**src/rtl/square_wave_gen.sv**
```systemverilog
// Programmable square-wave generator: turns a period in clk cycles into a ~50 % duty wave.
// New periods are staged in a pending register and only applied on a period boundary.
module square_wave_gen #(
  parameter int COUNTER_WIDTH = 18,
  parameter int MIN_PERIOD    = 2000,
  parameter int MAX_PERIOD    = 200000
) (
  input  logic                     clk,
  input  logic                     rst,
  input  logic                     enable,
  input  logic [COUNTER_WIDTH-1:0] period_in,
  input  logic                     period_valid,
  output logic                     period_ready,
  output logic                     wave_out,
  output logic                     edge_pulse,
  output logic                     running,
  output logic [COUNTER_WIDTH-1:0] period_active,
  output logic                     cfg_err,
  output logic [1:0]               dbg_state
);

  localparam logic [1:0] ST_IDLE = 2'd0;
  localparam logic [1:0] ST_HIGH = 2'd1;
  localparam logic [1:0] ST_LOW  = 2'd2;

  localparam logic [COUNTER_WIDTH-1:0] MIN_P = COUNTER_WIDTH'(MIN_PERIOD);
  localparam logic [COUNTER_WIDTH-1:0] MAX_P = COUNTER_WIDTH'(MAX_PERIOD);
  localparam logic [COUNTER_WIDTH-1:0] ONE   = COUNTER_WIDTH'(1);

  logic [1:0]               state_q, state_d;
  logic [COUNTER_WIDTH-1:0] cnt_q, cnt_d;
  logic [COUNTER_WIDTH-1:0] active_q, active_d;
  logic [COUNTER_WIDTH-1:0] pend_q, pend_d;
  logic                     pend_full_q, pend_full_d;
  logic                     wave_q, edge_q, cfg_err_q;
  logic                     load;
  logic                     accept;
  logic                     in_range;
  logic [COUNTER_WIDTH-1:0] half_len;
  logic [COUNTER_WIDTH-1:0] low_len;

  // Handshake: a transfer happens on a rising edge where period_valid && period_ready;
  // period_ready is high exactly when the pending register is empty.
  assign period_ready = ~pend_full_q;
  assign accept       = period_valid & ~pend_full_q;
  assign in_range     = (period_in >= MIN_P) && (period_in <= MAX_P);

  assign half_len = active_q >> 1;
  assign low_len  = active_q - half_len;

  always_comb begin
    state_d  = state_q;
    cnt_d    = cnt_q + ONE;
    load     = 1'b0;
    case (state_q)
      ST_IDLE: begin
        cnt_d = ONE;
        if (enable && (pend_full_q || (active_q != '0))) begin
          state_d = ST_HIGH;
          load    = pend_full_q;
        end
      end
      ST_HIGH: begin
        if (cnt_q >= half_len) begin
          state_d = ST_LOW;
          cnt_d   = ONE;
        end
      end
      ST_LOW: begin
        if (cnt_q >= low_len) begin
          cnt_d = ONE;
          if (enable) begin
            state_d = ST_HIGH;
            load    = pend_full_q;
          end else begin
            state_d = ST_IDLE;
          end
        end
      end
      default: begin
        state_d = ST_IDLE;
        cnt_d   = ONE;
      end
    endcase
  end

  // Load (needs full) and accept (needs empty) are mutually exclusive.
  always_comb begin
    active_d    = active_q;
    pend_d      = pend_q;
    pend_full_d = pend_full_q;
    if (load) begin
      active_d    = pend_q;
      pend_full_d = 1'b0;
    end
    if (accept && in_range) begin
      pend_d      = period_in;
      pend_full_d = 1'b1;
    end
  end

  always_ff @(posedge clk or posedge rst) begin
    if (rst) begin
      state_q     <= ST_IDLE;
      cnt_q       <= ONE;
      active_q    <= '0;
      pend_q      <= '0;
      pend_full_q <= 1'b0;
      wave_q      <= 1'b0;
      edge_q      <= 1'b0;
      cfg_err_q   <= 1'b0;
    end else begin
      state_q     <= state_d;
      cnt_q       <= cnt_d;
      active_q    <= active_d;
      pend_q      <= pend_d;
      pend_full_q <= pend_full_d;
      // Registered from the next state so wave_out lines up with running and period_active.
      wave_q      <= (state_d == ST_HIGH);
      edge_q      <= (state_d == ST_HIGH) && (state_q != ST_HIGH);
      cfg_err_q   <= accept & ~in_range;
    end
  end

  assign wave_out      = wave_q;
  assign edge_pulse    = edge_q;
  assign running       = (state_q != ST_IDLE);
  assign period_active = active_q;
  assign cfg_err       = cfg_err_q;
  assign dbg_state     = state_q;

endmodule

```
**config.mk**
```make
export PLATFORM = ihp-sg13g2
export DESIGN_NAME = square_wave_gen
export DESIGN_NICKNAME = d
export VERILOG_FILES = /design/src/rtl/square_wave_gen.sv
export SDC_FILE = /design/constraint.sdc
export NUM_CORES = 1
export LEC_CHECK = 0
export BUFFER_PORTS_ARGS = -buffer_cell sg13g2_buf_4
export CORE_MARGIN = 17
export CORE_UTILIZATION = 30
export DETAILED_ROUTE_END_ITERATION = 10
export PLACE_DENSITY = 0.54
export SETUP_SLACK_MARGIN = 0.5
export SLEW_MARGIN = 20
export SYNTH_ARGS = -nofsm -noshare
export SYNTH_HDL_FRONTEND = slang
export SYNTH_SLANG_ARGS = --single-unit
```
**constraint.sdc**
```tcl
create_clock -name clk -period 2.7 [get_ports clk]
set_clock_uncertainty 0.1 [all_clocks]
set_input_delay 0.27 -clock clk [delete_from_list [all_inputs] [get_ports clk]]
set_output_delay 0.27 -clock clk [all_outputs]
set_load 0.02 [all_outputs]
```
==> Word-level counts from Yosys, hierarchy flattened <==
Cells that the tools add are included.
{ "classes": {"n_lt_le_gt_ge": 4, "div": 0, "muxes": 14, "eq_ne": 4, "n_addsub": 2, "n_mul": 0, "n_bitwise": 4, "n_shift": 0, "reduce_logical": 9} }
{ "op_table": {"columns": ["cell", "count"], "rows": [
  ["$mux 18", 2],
  ["$pmux 18 s2", 1],
  ["$add 18x1->18 const B", 1],
  ["$ge 18x11->1 const B", 1],
  ["$ge 18x17->1", 1],
  ["$ge 18x18->1", 1],
  ["$le 18x18->1 const B", 1],
  ["$reduce_bool 18->1", 1],
  ["$sub 18x17->18", 1],
  ["$mux 1", 6],
  ["$mux 2", 3],
  ["$pmux 2 s3", 1],
  ["$eq 2x1->1 const B", 2],
  ["$logic_and 1x1->1", 4],
  ["$reduce_bool 2->1", 2],
  ["$and 1x1->1", 2],
  ["$eq 2x2->1 const B", 1],
  ["$logic_not 2->1", 1],
  ["$ne 2x1->1 const B", 1],
  ["$not 1->1", 2],
  ["$pmux 1 s2", 1],
  ["$logic_or 1x1->1", 1]
]} }
{ "word_totals": {"mem_count": 0, "ff_bits": 60, "mem_bits_rw": 0, "input_bits": 22, "out_inout_bits": 25, "rom_bits": 0, "latch_bits": 0, "word_cells": 45} }

==> Longest topological paths before layout <==
{ "depth": {"depth_word": 7, "depth_mapped": 13, "depth_no_buf": 8} }

==> Least setup slack after synthesis <==
OpenSTA, ideal clock, no wires.
{ "synth_timing": {"path_kind": "reg2reg", "from": "reg active_q[10], in the netlist period_active[10]", "to": "reg active_q[13], in the netlist period_active[13]", "slack_ns": 0.540, "t_required_ns": 2.478, "path_stages_with_launch": 13, "n_path_buf": 4, "t_arrival_ns": 1.937, "setup_ns": 0.122, "synth_period_minus_slack_ns": 2.160, "cell_sequence": "dfrbpq_1 > buf_16 > nand4_1 > or4_1 > buf_4 > mux2_1 > mux2_1 > nor4_2 > o21ai_1 > a221oi_1 > buf_8 > buf_16 > mux2_1"} }
{ "synth_between": {"elab_chain_len": 5, "elab_cells_between_ends": 8, "cone_classes": "add/sub: 1; order compare: 1; mux: 3; reduce/logical: 3"} }
{ "synth_rtl": {"columns": ["element", "line_no", "source"], "rows": [
  ["start: declaration", "32", "logic [COUNTER_WIDTH-1:0] active_q, active_d;"],
  ["start signal: assignment", "115", "active_q <= active_d;"],
  ["parallel branches: the longest is 4 deep, another holds $sub 18x17->18", null, null],
  ["$pmux 1 s2 *", "55", "case (state_q)"]
]} }
Mark *: on every way between the ends.
A chain may end at the register's enable or synchronous reset.

==> Final worst setup path <==
{ "layout_timing": {"from": "reg active_q[3], in the netlist period_active[3]", "to": "reg wave_q, in the netlist wave_out"} }
{ "layout_between": {"elab_chain_len": 6, "elab_cells_between_ends": 11, "cone_classes": "add/sub: 1; order compare: 2; eq/ne: 1; mux: 4; reduce/logical: 3"} }
{ "layout_rtl": {"columns": ["element", "line_no", "source"], "rows": [
  ["parallel branches: the longest is 4 deep, another holds $sub 18x17->18", null, null],
  ["$pmux 2 s3 *", "55", null],
  ["named net state_d[0]", "30", "logic [1:0] state_q, state_d;"],
  ["$eq 2x1->1 *", "119", "wave_q <= (state_d == ST_HIGH);"],
  ["end signal: assignment", "119", null],
  ["end: declaration", "35", "logic wave_q, edge_q, cfg_err_q;"]
]} }
Mark *: on every way through the listed nets, which the timed path passes.

==> results.cfg <==
[status]
status = finished with violations
violations = max-fanout violations

[synthesis]
synth_area_leaders = dfrbpq_1 42%, mux2_1 11%, nor3_1 3.5%
synth_fp_nets = 444
synth_cells = 422
synth-seq-cells = 59
synth_cell_types = 31
synth_top_cell_by_area = dfrbpq_1
syn-cell-area_sq_um = 6930
syn_avg_cell_area_sq_um = 16.4
ys_seq_area_share_pct = 41.7
synthFlopType = dfrbpq_1
synth_top_cell_area_share_pct = 41.7
yosys_warnings = 1

[power_and_ir_drop]
finalPower_w = 0.00428
p_int_w = 0.00313
ir_worst_vdd_uv = 7060
cellPowerDensity_nw_per_um2 = 505
seq_power_share_pct = 43.1
p_leak_nw = 923
p_comb_share_pct = 28.4
sw_frac_of_total_pct = 26.9
power.switching_w = 0.00115
clockPowerShare_pct = 28.5

[clock_network]
clock_path_buffers = 2
clkTransAtPathRegs_ps = 30
hold_buffers = 0
cts_tree = done
clockRootBuffer = buf_8
cts_buffers = 17
clock_sinks = 59
htreeDepth = 4
clkLatencyLatePin_ps = 300

[setup_path]
r2r-start = period_active[3]$_DFFE_PP0P_
endpoint = wave_out$_DFF_PP0_
end_kind = flip-flop
r2r_cells = 14
r2r_slack_ps = 580
arrival_ps = 2200
crit_required_ps = 2780
timing.rr.end = wave_out$_DFF_PP0_
startpoint_type = flip-flop
crit_start = period_active[3]$_DFFE_PP0P_
critical_path_class = flip-flop to flip-flop
path_max_fanout = 7

[layout]
final_area_sq_um = 8480
seqCellArea_sq_um = 2910
nNetsFinal = 537
multiInputGateArea_sq_um = 3490
syn_to_final_growth_pct = 22.5
finish.utilization_pct = 38.0
drive_gt1_share_pct = 19.1
n_fill_cell = 1396
diodes = 0

[route]
wirelength_metal2_mm = 7.57
drt_first_iter_violations = 158
postRouteAntennaNets = 0
wl_per_cell_microns = 27.0
dr.pass1.iters = 4
num_vias = 3265
drc = 0
drt-total-wl_mm = 14.0
wl_metal3_mm = 6.00
viasPerCell = 6.30
wl_metal4_microns = 371

[floorplanning]
io-pin-count = 47
well_tap_count = 0
die_h_microns = 186
rows = 39
start_util_pct = 31.1
die_area_sq_um = 34600
die_w_microns = 186
core_sq_um = 22300

[global_route]
gr-total-overflow = 0
grt_max_degree = 17
antenna_found_initial = 0
grt_pass1_vias = 3285
grt_first_pass_wirelength_mm = 21.6
track_usage_pct = 5.59

[timing]
hold_viol_final = 0
fin_tns_setup_ps = 0
setup_viol_count_final = 0
finalMaxSlewViolations = 0
period_share_pct = 78.6
grt_setup_unrepaired = true
drv_fanout = 1
max_clock_freq_mhz = 471
fin_crit_ps = 2120
tightest_slew_ps = 464
worst_slew_margin_rel_pct = 81.5

[placement]
gp_congestion = 0.513
port_buffers = 46
dp_hpwl_mm = 11.0
dpl_cell_area_sq_um = 7410

[flow_run]
cap_violations = 0

[worst_hold_path]
min_path_type = input port to flip-flop
-- kinds of logic after synthesis --
kind of cell / count (synthesis) / synth area share, %
buffers and inverters: 55 / 8.33
xor gates and xnor gates: 20 / 4.19
and+or+nand+nor: 180 / 24.8
AOI/OAI and AO/OA: 67 / 10.2
DFF: 59 / 41.7
muxes: 41 / 10.7
-- cell type report --
cell class,instances,area share (%)
Inverter,19,1.24
Timing Repair Buffer,110,14.1
Sequential cell,59,34.3
Clock inverter,5,0.321
Clock buffer,17,8.84
Multi-Input combinational cell,308,41.2
-- Yosys cell counts, types with 6 or more instances --
library cell	n
dfrbpq_1	59
mux2_1	41
nand2_1	29
nor3_1	27
o21ai_1	25
nor2_1	21
buf_1	19
inv_1	19
nor2b_1	19
nor4_1	19
a21oi_1	18
xnor2_1	15
nand2b_1	14
nand4_1	11
and2_1	10
a221oi_1	9
a21o_1	8
nand3_1	8
and4_1	6
buf_8	6
-- state kept, by name (all words and copies together) (netlist names) --
register,cells
period_active,18
cfg_err,1
wave_out,1
dbg_state,1
pend_q,18
edge_pulse,1
pend_full_q,1
cnt_q,18
-- placed cells by master, fill, tap and decap left out, drive strengths merged --
cell      n
nand4    11
nor4     23
a21o      8
o21ai    25
and4      6
nand3b    3
dfrbpq   59
nand2    29
nor2     21
nand2b   14
a22oi     5
nor3     27
a21oi    20
xnor2    15
mux2     41
and2     10
nor2b    19
and3      3
or4       3
a221oi    9
buf     127
xor2      5
nand3     8
inv      24
or2       3
-- worst max-delay path: stages (launching register included) --
cell	delay, ps
dfrbpq_2	210
nand4_1	130
buf_4	120
buf_2	110
o21ai_1	190
nand2_1	140
a21o_1	140
nor4_2	130
o21ai_1	70
buf_2	100
buf_1	70
buf_1	60
buf_1	70
a22oi_1	210
a21o_1	170
-- per-stage QoR --
stage          hold slack, ps  instances  worst slack [ps]
2_1_floorplan             199        422               540
3_3_place_gp              208        467               309
3_5_place_dp              210        467               281
4_1_cts                  23.4        492               514
5_1_grt                  33.3        518               476
6_report                 43.3        518               577
-- metal layers --
layer,part of all wire [%],GRT usage [%],vias to the layer above
Metal5,0.27,0,-
Metal4,2.7,0,2
Metal3,43,8.83,55
Metal2,54,14.1,1471
Metal1,-,-,1737
-- worst min-delay path by stage --
stage,start,to,depth (start not counted)
finish,period_valid,cfg_err$_DFF_PP0_,3
global route,period_in[12],pend_q[12]$_DFFE_PP0P_,2
CTS,period_valid,cfg_err$_DFF_PP0_,3
detailed placement,pend_q[4]$_DFFE_PP0P_,period_active[4]$_DFFE_PP0P_,1
global placement,pend_q[6]$_DFFE_PP0P_,period_active[6]$_DFFE_PP0P_,1
floorplan,pend_q[10]$_DFFE_PP0P_,period_active[10]$_DFFE_PP0P_,1
-- power groups by stage --
stage	registers (W)	clock network [W]	logic, W
final	0.00185	0.00122	0.00121
after global routing	0.00189	0.00128	0.00133
after CTS	0.00186	0.00124	0.00114
after detailed placement	0.00187	0	0.00113
after global placement	0.00186	0	0.00113
after floorplan	0.00181	0	0.000848
-- timing repair --
| item | in CTS | in global routing |
|---|---|---|
| setup endpoints to repair | 30 | 36 |
| setup buffers | 3 | 26 |
| pin swaps | 3 | 12 |
| gates resized for setup | 0 | 21 |
No activity file was read; power rests on OpenSTA's default activity.
